<file path="src/rtl/bridge_timer.sv">
// bridge_timer: memory-mapped down-counting timer on the device side of the
// CPU-to-peripheral bridge. Zero-latency register reads, byte-enabled writes,
// one-shot / auto-reload counting and a registered interrupt line.
module bridge_timer #(
    parameter int CNT_W = 32
) (
    input  logic        clk,
    input  logic        rst,
    input  logic [1:0]  addr,
    input  logic        we,
    input  logic [3:0]  be,
    input  logic [31:0] wdata,
    output logic [31:0] rdata,
    output logic        irq
);

    typedef enum logic [1:0] {
        S_IDLE = 2'd0,
        S_LOAD = 2'd1,
        S_CNT  = 2'd2,
        S_INT  = 2'd3
    } state_t;

    state_t             r_state;
    state_t             w_next_state;
    logic               r_en;
    logic [1:0]         r_mode;
    logic               r_im;
    logic               r_irq;
    logic [CNT_W-1:0]   r_preset;
    logic [CNT_W-1:0]   r_count;

    logic               w_ctrl_wr;
    logic               w_ctrl_wr_b0;
    logic               w_preset_wr;
    logic               w_enter_int;
    logic               w_hw_en_clr;
    logic               w_pulse_clr;
    logic               w_auto_reload;
    logic [31:0]        w_preset_ext;
    logic [31:0]        w_count_ext;
    logic [31:0]        w_preset_merge;

    assign w_ctrl_wr     = we && (addr == 2'd0);
    assign w_ctrl_wr_b0  = w_ctrl_wr && be[0];
    assign w_preset_wr   = we && (addr == 2'd1);
    assign w_auto_reload = (r_mode == 2'd1) || (r_mode == 2'd2);
    assign w_enter_int   = (r_state == S_CNT) && (w_next_state == S_INT);
    // One-shot (modes 0/3) drops EN when leaving INT; mode 1 makes irq a pulse.
    assign w_hw_en_clr   = (r_state == S_INT) && !w_auto_reload;
    assign w_pulse_clr   = (r_state == S_INT) && (r_mode == 2'd1);
    assign irq           = r_irq;

    // Zero-extend the CNT_W-wide registers to the 32-bit bus view and merge
    // a byte-enabled write into the current PRESET value.
    always_comb begin
        w_preset_ext              = '0;
        w_count_ext               = '0;
        w_preset_ext[CNT_W-1:0]   = r_preset;
        w_count_ext[CNT_W-1:0]    = r_count;
        w_preset_merge            = w_preset_ext;
        for (int i = 0; i < 4; i++) begin
            if (be[i]) begin
                w_preset_merge[8*i +: 8] = wdata[8*i +: 8];
            end
        end
    end

    // Combinational read mux; reads have no side effects.
    always_comb begin
        rdata = '0;
        case (addr)
            2'd0:    rdata = {27'd0, r_irq, r_im, r_mode, r_en};
            2'd1:    rdata = w_preset_ext;
            2'd2:    rdata = w_count_ext;
            default: rdata = '0;
        endcase
    end

    // Next-state logic of the counting FSM.
    always_comb begin
        w_next_state = r_state;
        case (r_state)
            S_IDLE: w_next_state = r_en ? S_LOAD : S_IDLE;
            S_LOAD: w_next_state = r_en ? S_CNT : S_IDLE;
            S_CNT: begin
                if (!r_en) begin
                    w_next_state = S_IDLE;
                end else if (r_count <= CNT_W'(1)) begin
                    w_next_state = S_INT;
                end
            end
            S_INT: begin
                if (!r_en) begin
                    w_next_state = S_IDLE;
                end else if (w_auto_reload) begin
                    w_next_state = S_LOAD;
                end else begin
                    w_next_state = S_IDLE;
                end
            end
            default: w_next_state = S_IDLE;
        endcase
    end

    // FSM state register.
    always_ff @(posedge clk or negedge rst) begin
        if (!rst) begin
            r_state <= S_IDLE;
        end else begin
            r_state <= w_next_state;
        end
    end

    // CTRL fields: a CPU write of byte 0 wins over the hardware EN clear.
    always_ff @(posedge clk or negedge rst) begin
        if (!rst) begin
            r_en   <= 1'b0;
            r_mode <= 2'd0;
            r_im   <= 1'b0;
        end else if (w_ctrl_wr_b0) begin
            r_en   <= wdata[0];
            r_mode <= wdata[2:1];
            r_im   <= wdata[3];
        end else if (w_hw_en_clr) begin
            r_en   <= 1'b0;
        end
    end

    // PRESET register, byte-enabled writes truncated to CNT_W bits.
    always_ff @(posedge clk or negedge rst) begin
        if (!rst) begin
            r_preset <= '0;
        end else if (w_preset_wr) begin
            r_preset <= w_preset_merge[CNT_W-1:0];
        end
    end

    // COUNT: reload in LOAD, count down in CNT, saturating at zero.
    always_ff @(posedge clk or negedge rst) begin
        if (!rst) begin
            r_count <= '0;
        end else if (r_state == S_LOAD) begin
            r_count <= r_preset;
        end else if ((r_state == S_CNT) && r_en && (r_count != '0)) begin
            r_count <= r_count - CNT_W'(1);
        end
    end

    // Interrupt: setting on INT entry beats a same-edge clear.
    always_ff @(posedge clk or negedge rst) begin
        if (!rst) begin
            r_irq <= 1'b0;
        end else if (w_enter_int && r_im) begin
            r_irq <= 1'b1;
        end else if (w_ctrl_wr || w_pulse_clr) begin
            r_irq <= 1'b0;
        end
    end

endmodule

</file>
<file path="config.mk">
export PLATFORM = asap7
export DESIGN_NAME = bridge_timer
export DESIGN_NICKNAME = d
export VERILOG_FILES = /design/src/rtl/bridge_timer.sv
export SDC_FILE = /design/constraint.sdc
export NUM_CORES = 1
export LEC_CHECK = 0
export BUFFER_PORTS_ARGS = -buffer_cell BUFx2_ASAP7_75t_R
export CAP_MARGIN = 20
export CORE_MARGIN = 1.2
export CORE_UTILIZATION = 45
export CORNER = WC
export DETAILED_ROUTE_END_ITERATION = 7
export PLACE_DENSITY = 0.79
export SETUP_SLACK_MARGIN = 50.0
export SYNTH_ARGS = -nofsm -noshare
export SYNTH_HDL_FRONTEND = slang
export SYNTH_SLANG_ARGS = --single-unit
</file>
<file path="constraint.sdc">
# times in ps, capacitances in fF
create_clock -name clk -period 970 [get_ports clk]
set_input_delay 48.5 -clock clk [delete_from_list [all_inputs] [get_ports clk]]
set_output_delay 48.5 -clock clk [all_outputs]
set_load 1 [all_outputs]
</file>
# [Yosys cells after proc, flatten, opt, wreduce, memory -nomap -nowiden]
# Cells that the tools add are included.
[word_totals] reg_bits=71 in_bits=41 elab_cells=56
[op_classes] addsub=1 order_cmp=1 n_eq_ne=8 muxes=14 n_reduce_logical=22
[op_table] operator="case mux 32 bit (3 select lines)" n=1
[op_table] operator="two-way mux 32 bit" n=2
[op_table] operator="less-or-equal comparator 32 x 1 -> 1 bit (second input constant)" n=1
[op_table] operator="nonzero test 32 bit" n=1
[op_table] operator="subtractor 32 x 1 -> 32 bit (second input constant)" n=1
[op_table] operator="equality test 2 bit (second input constant)" n=5
[op_table] operator="logical AND 1 bit" n=9
[op_table] operator="case mux 2 bit (4 select lines)" n=1
[op_table] operator="AND reduction 2 bit" n=4
[op_table] operator="two-way mux 1 bit" n=7
[op_table] operator="equality test 2 x 1 -> 1 bit (second input constant)" n=3
[op_table] operator="two-way mux 2 bit" n=3
[op_table] operator="nonzero test 2 bit" n=3
[op_table] operator="zero test 2 bit" n=2
[op_table] operator="logical OR 1 bit" n=2
[op_table] operator="zero test 1 bit" n=1

# [Logic depth before layout (Yosys ltp)]
# Gate-level depths: netlist of the first run.
[depth] word_depth=9 ltp_mapped=8 mapped_depth_nobuf=6

# [Worst setup path after synthesis of the first run]
# OpenSTA, ideal clock, no wires.
[synth_path] path_type="register to register" from="register r_count[17]" to="register r_count[1]" setup_ps=35.5 t_arrival_ps=439.1 required_ps=934.5 slack_ps=495.4 stages_incl_launch_ff=8 synth_period_minus_slack_ps=474.6 cell_sequence="DFFASRHQNx1 > AND4x2 > AND5x2 > NAND3x2 > NAND2x1 > BUFx3 > OA211x2 > AO221x2"
[synth_via] elab_chain_len=3
[synth_lines] element="start: declaration" line="31" source="logic [CNT_W-1:0] r_count;"
[synth_lines] element="start signal: assignment" line="144" source="r_count <= r_preset;"
[synth_lines] element="start signal: assignment" line="146" source="r_count <= r_count - CNT_W'(1);"
[synth_lines] element="nonzero test 32 bit" line="145" source="end else if ((r_state == S_CNT) && r_en && (r_count != '0)) begin"
[synth_lines] element="logical AND 1 bit" line="145"
[synth_lines] element="nonzero test 2 bit (no source line)"
# Every way passes these cells.
# A chain may end at the register's enable or synchronous reset.

# [Worst setup path in the final report of the first run]
[layout_path] from="register r_count[16]" to="register r_count[1]"
# Same word-level chain as after synthesis.

==> out/qor.csv, run 1 <==
metric;value;unit
diodes;0;
grt_usage;8.57;%
end_kind;register;
critical_path_required;1038;ps
core_area;132;sq um
yosysSeqAreaShare;43.5;%
hold_start;wdata[9];
path_cells;AND4x2 -> AND5x2 -> NAND3x2 -> NAND2x1 -> OA211x2 -> AO221x2;
synth_cells;424;
io_pins;74;
synth_warnings;1;
die_w;14.1;um
via_per_inst;6.97;
ys_ff_latch;71;
drt_iter0_drc;118;
timing.rr.start;r_count[16]$_DFFE_PN0P_;
ys_async_sr_fraction;100;%
dr.pass1.iters;4;
portBuffers;73;
hold_path.class;input pin to register;
finalWeightedCongestion;0.588;
rsz0062_at_grt;false;
area_delta_synth_final;23.3;%
min_to;r_preset[9]$_DFFE_PN0P_;
grt_overflow;0;
cts-root-buf;BUFx4;
nets;649;
clk_latency;96;ps
fin_worst_skew;6.51;ps
fin_util;57.6;%
p_seq_share;45.3;%
drc;0;
crit_arrival;632;ps
hpwl;1000;um
period_minus_slack;565;ps
drive_above_1_share;32.0;%
syn_avg_cell_area;0.146;sq um
synth_comb_area_leader;compound AO/OA/AOI/OAI gates;
synth-main-ff-cell;DFFASRHQNx1;
p_leak;684;nW
switchingPower;0.000115;W
drt_wl_total;1380;um
cts.sinks;71;
synthAdderAreaFrac;0;%
syn_area;61.8;sq um
reg2reg_depth;6;
fin_crit_sh;58.2;%
setup-violations-final;0;
synth_xor_area_share;1.06;%
crit_type;register to register;
htree_levels;3;
pwr_density_cell;3800;nW/um^2
final_max_slew_viol_count;0;
min_path_cells;3;
outcome;finished, final reports clean;
max_cap_viol_count;0;
cpLargestDelayFamily;simple AND/OR/NAND/NOR gates;
grt_max_degree;45;
slowest_stage;DFFASRHQNx1;
cp_num_buf_inv;0;
grt_pass1_vias;4513;
wl_per_cell;1.98;um
start_util;46.7;%
p_int;0.000174;W
ant_nets;0;
synth_cell_types;40;
hold_viol_final;0;
cts_setup_buffers;0;
rows;42;
comb_power_share;39.3;%
slew_headroom;19.8;%
synth_simple_gate_area_share;21.0;%
worstMarginPinSlew;256;ps
grt_pass1_wl;2170;um
r2r_slack;405;ps
fin_setup_tns;0;ps
numCtsBuffers;9;
routed-via-count;4856;
cpPeakStageDelay;132;ps
clk_path_buf_depth;2;
clk_pin_slew_worst_paths;37;ps
cts_tree;done;
cts-hold-fix-buffers;33;
die-area;199;sq um
chipHeight;14.1;um
switching_share;39.6;%
critPathLaunchType;register;
clkPwrFrac;15.4;%
r2r-end;r_count[1]$_DFFE_PN0P_;
vdd_drop_max;1.02;mV
worstPathMaxFanout;11;
fmax;1770;MHz
synth_compound_area_share;27.3;%
cts_resized;0;
## cell type report
type	instances	area [sq um]
clock inverter	6	0.525
timing repair buffer	131	9.58
inverter	45	1.97
sequential	71	26.9
fill	684	56.0
multi-input combinational	279	30.6
tap	84	2.45
tie	71	3.11
clock buffer	10	1.12
## kinds of logic after synthesis
group | count (synthesis)
xor gates and xnor gates | 4
other | 1
DFF | 71
and+or+nand+nor | 134
AOI/OAI and AO/OA | 141
buffers and inverters | 73
## stage by stage
step / cells / hold WS, ps / setup WS [ps] / total power [W] / area (sq um)
after detailed placement: 627 / 85.1 / 419 / 0.000243 / 70.6
after floorplan: 494 / 20.3 / 495 / 0.000223 / 64.9
final: 697 / 7.77 / 405 / 0.000290 / 76.2
after CTS: 676 / 0.569 / 415 / 0.000289 / 74.7
after global placement: 627 / 84.8 / 426 / 0.000240 / 70.6
after global routing: 697 / 0.563 / 396 / 0.000301 / 76.2
## worst max-delay path by stage
| stage | startpoint | end | slack (ps) | cells past startpoint |
|---|---|---|---|---|
| floorplan | r_count[17]$_DFFE_PN0P_ | r_count[1]$_DFFE_PN0P_ | 495 | 7 |
| global placement | r_count[16]$_DFFE_PN0P_ | r_count[1]$_DFFE_PN0P_ | 426 | 6 |
| detailed placement | r_count[16]$_DFFE_PN0P_ | r_count[1]$_DFFE_PN0P_ | 419 | 6 |
| CTS | r_count[16]$_DFFE_PN0P_ | r_count[1]$_DFFE_PN0P_ | 415 | 6 |
| global route | r_count[16]$_DFFE_PN0P_ | r_count[1]$_DFFE_PN0P_ | 396 | 6 |
| finish | r_count[16]$_DFFE_PN0P_ | r_count[1]$_DFFE_PN0P_ | 405 | 6 |
## worst min-delay path, stage by stage
cell and delay [ps]:
BUFx2 23, BUFx2 26, AO21x1 30
## synthesized netlist by cell type (all sizes together), types with 2 or more instances
cell / instances / area (sq um)
OAI21: 7 / 0.816
XNOR2: 3 / 0.481
OR3: 8 / 0.700
OR4: 3 / 0.306
DFFASRHQN: 71 / 26.9
AOI21: 2 / 0.233
NOR2: 39 / 3.41
NAND2: 15 / 1.31
OA22: 2 / 0.292
OA21: 11 / 1.12
OA211: 3 / 0.350
AO221: 13 / 1.91
AND4: 15 / 1.55
AND5: 10 / 1.52
AOI22: 2 / 0.292
AND2: 18 / 1.63
AND3: 20 / 1.75
BUF: 28 / 2.35
NAND3: 2 / 0.452
OAI22: 35 / 5.10
AO32: 3 / 0.350
AOI211: 8 / 1.40
AO21: 52 / 4.58
OR2: 3 / 0.262
INV: 45 / 1.97
## routing by layer
metal  up-vias  track usage (%)  wire length (um)
M7           -                0                 0
M6           0                0                 0
M5           0             2.65                51
M4          55             3.55               142
M3         305             17.4               693
M2        2672             18.3               489
M1        1824                -                 -
## power by group through the flow
stage	Sequential [W]	Combinational [W]	Clock (W)
2_1_floorplan	0.000124	0.0000989	0
3_3_place_gp	0.000132	0.000109	0
3_5_place_dp	0.000132	0.000111	0
4_1_cts	0.000131	0.000113	0.0000453
5_1_grt	0.000133	0.000120	0.0000478
6_report	0.000131	0.000114	0.0000446
## flip-flops by register name (all words and copies together) (netlist names)
name / cells
r_count: 32
r_preset: 32
r_mode: 2
r_state: 2
irq: 1
r_en: 1
r_im: 1
## layout by cell type, fill, tap and decap left out, drive strengths merged, types with 2 or more instances in the layout
| cell type | count |
|---|---|
| OAI21 | 7 |
| AO221 | 13 |
| AOI21 | 2 |
| INV | 51 |
| AND2 | 18 |
| NOR2 | 39 |
| AOI211 | 8 |
| OA211 | 3 |
| OR3 | 8 |
| OA21 | 11 |
| AO21 | 52 |
| AND4 | 15 |
| OR4 | 3 |
| AND5 | 10 |
| AO32 | 3 |
| OA22 | 2 |
| NAND2 | 15 |
| TIEHI | 71 |
| XNOR2 | 3 |
| OR2 | 3 |
| BUF | 141 |
| AOI22 | 2 |
| OAI22 | 35 |
| DFFASRHQN | 71 |
| NAND3 | 2 |
| AND3 | 20 |
(Power assumes the default switching activity.)
==> inputs of run 2 (changes only) <==
Clock period 970 ps to 540 ps, I/O delays scaled along.
==> run 2 against run 1 <==
Against the previous run: clock-buffer cell count is 4 higher; combinational power rose by 120%; die area is the same; global-route usage rose by 0.60 points; sequential share of layout area down 1.5 points; fmax grew 17%; sequential cell count did not move; clock power is 90% higher.
==> out/qor.csv, run 2 (synthesis results as in run 1) <==
metric;value;unit
outcome;finished, final reports clean;
p_int;0.000341;W
cts.sinks;71;
portBuffers;73;
p_seq_share;38.9;%
slew_headroom;27.0;%
seq_area;26.9;sq um
reg_top3;r_count: 32 flops, r_preset: 32 flops;
routed-via-count;5119;
via_per_inst;6.91;
cts-root-buf;BUFx4;
hold_viol_final;0;
fin_util;60.2;%
setup-violations-final;0;
hold_path.class;input pin to register;
startpoint;r_count[13]$_DFFE_PN0P_;
cpPeakStageDelay;107;ps
dr.pass1.iters;4;
htree_levels;3;
nets;693;
diodes;0;
crit_arrival;567;ps
crit_type;register to register;
clkPwrFrac;15.3;%
multiInputGateArea;30.6;sq um
comb_power_share;45.7;%
drc;0;
fin_crit_sh;89.2;%
worstPathMaxFanout;8;
p_leak;739;nW
ant_nets;0;
finalWeightedCongestion;0.579;
wl_per_cell;1.96;um
grt_usage;9.17;%
die-area;199;sq um
clk_pin_slew_worst_paths;36;ps
numCtsBuffers;9;
area_delta_synth_final;28.8;%
switchingPower;0.000210;W
die_w;14.1;um
start_util;46.7;%
drt_iter0_drc;122;
clk_path_buf_depth;2;
slowest_stage;DFFASRHQNx1;
grt_overflow;0;
switching_share;38.1;%
fmax;2080;MHz
grt_pass1_vias;4778;
period_minus_slack;482;ps
drive_above_1_share;37.0;%
critPathLaunchType;register;
fin_worst_skew;7.08;ps
final_common_cell;BUFx2;
fill_cells;696;
critical_path_required;626;ps
grt_max_degree;39;
rsz0062_at_grt;true;
path_cells;AND4x2 -> AND5x2 -> NAND3x2 -> NAND2x1 -> BUFx3 -> OAI21x1 -> AO221x1;
rows;42;
io_pins;74;
mostFrequentLayoutCells;BUFx2, DFFASRHQNx1, TIEHIx1, AO21x1, INVx1;
clk_latency;94;ps
grt_pass1_wl;2320;um
fin_setup_tns;0;ps
final_max_slew_viol_count;0;
chipHeight;14.1;um
vdd_drop_max;1.94;mV
cpLargestDelayFamily;simple AND/OR/NAND/NOR gates;
hold_start;be[2];
max_cap_viol_count;0;
cp_num_buf_inv;1;
pwr_density_cell;6930;nW/um^2
cts_tree;done;
end_kind;register;
hpwl;1060;um
drt_wl_total;1450;um
worstMarginPinSlew;234;ps
core_area;132;sq um
timing.rr.start;r_count[13]$_DFFE_PN0P_;
## run 2: cell types whose count changed in the layout (fill, tap and decap cells not counted), moves of 2 or more
cell,before,now
BUFx2,129,172
AND4x1,14,12
AND4x2,1,3
BUFx3,2,4
BUFx8,0,2
INVx4,2,0
INVx5,2,0
## run 2: power by group through the flow
| stage | registers [W] | clock network [W] | logic [W] |
|---|---|---|---|
| 6_report | 0.000215 | 0.0000846 | 0.000252 |
| 3_3_place_gp | 0.000217 | 0 | 0.000232 |
| 3_5_place_dp | 0.000218 | 0 | 0.000236 |
| 4_1_cts | 0.000216 | 0.0000855 | 0.000244 |
| 2_1_floorplan | 0.000222 | 0 | 0.000177 |
| 5_1_grt | 0.000218 | 0.0000895 | 0.000264 |
## run 2: layout make-up
| type | count | area share (%) |
|---|---|---|
| sequential | 71 | 33.8 |
| clock buffer | 14 | 2.03 |
| timing repair buffer | 175 | 16.1 |
| tie | 71 | 3.90 |
| inverter | 45 | 2.47 |
| tap | 84 | 3.07 |
| multi-input combinational | 279 | 38.4 |
| clock inverter | 2 | 0.183 |
## run 2: what timing repair did
action,in CTS,in global routing
endpoints found under the hold margin,69,0
endpoints found under the setup margin,8,13
hold buffers,67,0
gates resized for setup,3,1
setup buffers,0,6
## run 2: through the flow
step	setup slack, ps	std cells	instance area [sq um]	total power (W)	hold WS [ps]
4_1_cts	50.4	735	79.2	0.000545	5.05
3_5_place_dp	48.7	652	72.5	0.000455	60.6
2_1_floorplan	65.4	494	64.9	0.000399	-1.25
3_3_place_gp	58.9	652	72.5	0.000449	59.4
6_report	58.2	741	79.7	0.000552	8.86
5_1_grt	48.5	741	79.7	0.000571	4.93
## run 2: layer usage
layer,track usage [%],wire (um),vias up
M1,-,-,1912
M2,20.2,505,2820
M3,18.7,732,336
M4,3.43,161,51
M5,2.59,50,0
M6,0,0,0
M7,0,0,-
## run 2: path summary, 6_finish.rpt
check,to,slack (ps),cells past startpoint
worst max register to register,r_count[27]$_DFFE_PN0P_,58,7
worst min register to register,r_count[31]$_DFFE_PN0P_,99,1
worst max-delay path,r_count[27]$_DFFE_PN0P_,58,7
min in group asynchronous,r_count[12]$_DFFE_PN0P_,15,4
worst min-delay path,r_preset[17]$_DFFE_PN0P_,9,4
max in group asynchronous,r_preset[3]$_DFFE_PN0P_,435,4
## run 2: worst reg2reg max path, stage by stage (launching register included)
cell and delay [ps]:
DFFASRHQNx1 107, AND4x2 76, AND5x2 82, NAND3x2 36, NAND2x1 52, BUFx3 56
OAI21x1 19, AO221x1 47
==> inputs of run 3 (changes only) <==
Settings changed: PLACE_DENSITY 0.79 to 0.75, SLEW_MARGIN set to 20.
==> run 3 against run 2 <==
Against the previous run: worst setup slack better by 1.6 ps; sequential share of layout area is essentially flat; critical path depth fell by 1; core utilization up 0.066 points; via count is 1.6% higher; final cell count is the same; largest cell class unchanged.
==> out/qor.csv, run 3 (synthesis results as in run 1) <==
metric;value;unit
diodes;0;
rows;42;
pwr_density_cell;6930;nW/um^2
cpPeakStageDelay;106;ps
grt_usage;9.12;%
grt_max_degree;39;
clkPwrFrac;15.3;%
clk_pin_slew_worst_paths;36;ps
max_cap_viol_count;0;
hold_viol_final;0;
comb_power_share;46.2;%
path_cells;AND4x2 -> AND5x2 -> NAND3x2 -> AND2x4 -> AOI21x1 -> AO221x1;
crit_arrival;545;ps
hold_path.class;input pin to async pin;
cts.sinks;71;
rsz0062_at_grt;false;
outcome;finished, final reports clean;
dr.pass1.iters;4;
critical_path_required;605;ps
fin_ws;59.8;ps
critPathLaunchType;register;
ant_nets;0;
fin_crit_sh;88.9;%
fin_hold_ws;5.14;ps
p_leak;740;nW
chipHeight;14.1;um
crit_type;register to register;
final_max_slew_viol_count;0;
cts_tree;done;
die_w;14.1;um
die-area;199;sq um
area_delta_synth_final;29.0;%
fmax;2080;MHz
drt_iter0_drc;134;
cpLargestDelayFamily;simple AND/OR/NAND/NOR gates;
io_pins;74;
grt_overflow;0;
switchingPower;0.000210;W
start_util;46.7;%
globalRoute.busiestLayer;M2;
clk_path_buf_depth;2;
end_kind;register;
portBuffers;73;
drive_above_1_share;37.0;%
via_per_inst;7.02;
vdd_drop_max;2.06;mV
drc;0;
grt_use_m4;3.37;%
finalWeightedCongestion;0.586;
wl_per_cell;1.98;um
drt_wl_total;1460;um
mostFrequentLayoutCells;BUFx2, DFFASRHQNx1, TIEHIx1, AO21x1, INVx1;
worstPathMaxFanout;26;
clk_latency;94;ps
final_common_cell;BUFx2;
slowest_stage;DFFASRHQNx1;
hpwl;1050;um
core_area;132;sq um
numCtsBuffers;9;
worstMarginPinSlew;227;ps
slew_headroom;29.2;%
fin_worst_skew;7.56;ps
fin_setup_tns;0;ps
grtUsagem3;18.5;%
nets;694;
routed-via-count;5201;
grt_pass1_wl;2320;um
period_minus_slack;480;ps
p_seq_share;38.6;%
p_int;0.000342;W
cts-root-buf;BUFx4;
grt_pass1_vias;4811;
reg_top3;r_count: 32 flops, r_preset: 32 flops;
fill_cells;726;
switching_share;38.0;%
grtUsagem2;20.0;%
dp_slack;44.6;ps
cp_num_buf_inv;0;
htree_levels;3;
setup-violations-final;0;
==> run 3: cell count changes in the layout (fill, tap and decap cells not counted) <==
cell / delta
BUFx10: +1
AND4x1: +1
BUFx8: -1
AND4x2: -1
BUFx3: +1
NAND2x1: -1
NAND2x2: +1
BUFx2: -1
==> run 3: path summary, 6_finish.rpt <==
check                      slack, ps  cells past startpoint                  endpoint                     from
setup / recovery                  60                      6   r_count[26]$_DFFE_PN0P_  r_count[13]$_DFFE_PN0P_
hold / removal                     5                      4  r_preset[19]$_DFFE_PN0P_                      rst
setup reg to reg                  60                      6   r_count[26]$_DFFE_PN0P_  r_count[13]$_DFFE_PN0P_
hold reg to reg                   96                      1   r_count[31]$_DFFE_PN0P_  r_count[31]$_DFFE_PN0P_
max in group asynchronous        442                      4   r_preset[3]$_DFFE_PN0P_                      rst
min in group clk                  10                      4  r_preset[17]$_DFFE_PN0P_                    be[2]
==> run 3: power by group through the flow <==
stage / Combinational [W] / Sequential [W] / Clock [W]
after global placement: 0.000233 / 0.000216 / 0
after detailed placement: 0.000236 / 0.000217 / 0
after global routing: 0.000267 / 0.000216 / 0.0000892
after floorplan: 0.000177 / 0.000222 / 0
after CTS: 0.000244 / 0.000215 / 0.0000849
final: 0.000255 / 0.000213 / 0.0000843
==> run 3: worst reg2reg max path: cells and delay by family (launching register included) <==
| kind | cells | stage delay [ps] |
|---|---|---|
| and+or+nand+nor | 4 | 264 |
| DFF | 1 | 106 |
| AOI/OAI and AO/OA | 2 | 80 |
==> run 3: what timing repair did <==
item / in CTS / in global routing
endpoints found under the hold margin: 69 / 0
endpoints found under the setup margin: 6 / 20
setup buffers: 0 / 9
hold buffers: 67 / 0
resized for setup: 2 / 3
==> run 3: stage by stage <==
| step | cells | power, W | utilization [%] | instance area, sq um |
|---|---|---|---|---|
| CTS | 732 | 0.000543 | 59.7 | 79.0 |
| floorplan | 494 | 0.000399 | - | 64.9 |
| finish | 741 | 0.000553 | 60.3 | 79.8 |
| global route | 741 | 0.000573 | 60.3 | 79.8 |
| detailed placement | 650 | 0.000454 | 54.7 | 72.4 |
| global placement | 650 | 0.000449 | 54.7 | 72.4 |
==> run 3: area by class of cell <==
| cell class | count | area (sq um) | share of cell area, % |
|---|---|---|---|
| inverter | 45 | 1.97 | 2.47 |
| tie | 71 | 3.11 | 3.89 |
| timing repair buffer | 176 | 12.9 | 16.2 |
| tap | 84 | 2.45 | 3.07 |
| clock buffer | 13 | 1.57 | 1.97 |
| sequential | 71 | 26.9 | 33.7 |
| clock inverter | 2 | 0.146 | 0.183 |
| multi-input combinational | 279 | 30.6 | 38.4 |
==> run 3: metal layers <==
layer	vias to the layer above	routed length (um)
M7	-	0
M6	0	0
M5	0	57
M4	55	168
M3	390	744
M2	2841	493
M1	1915	-
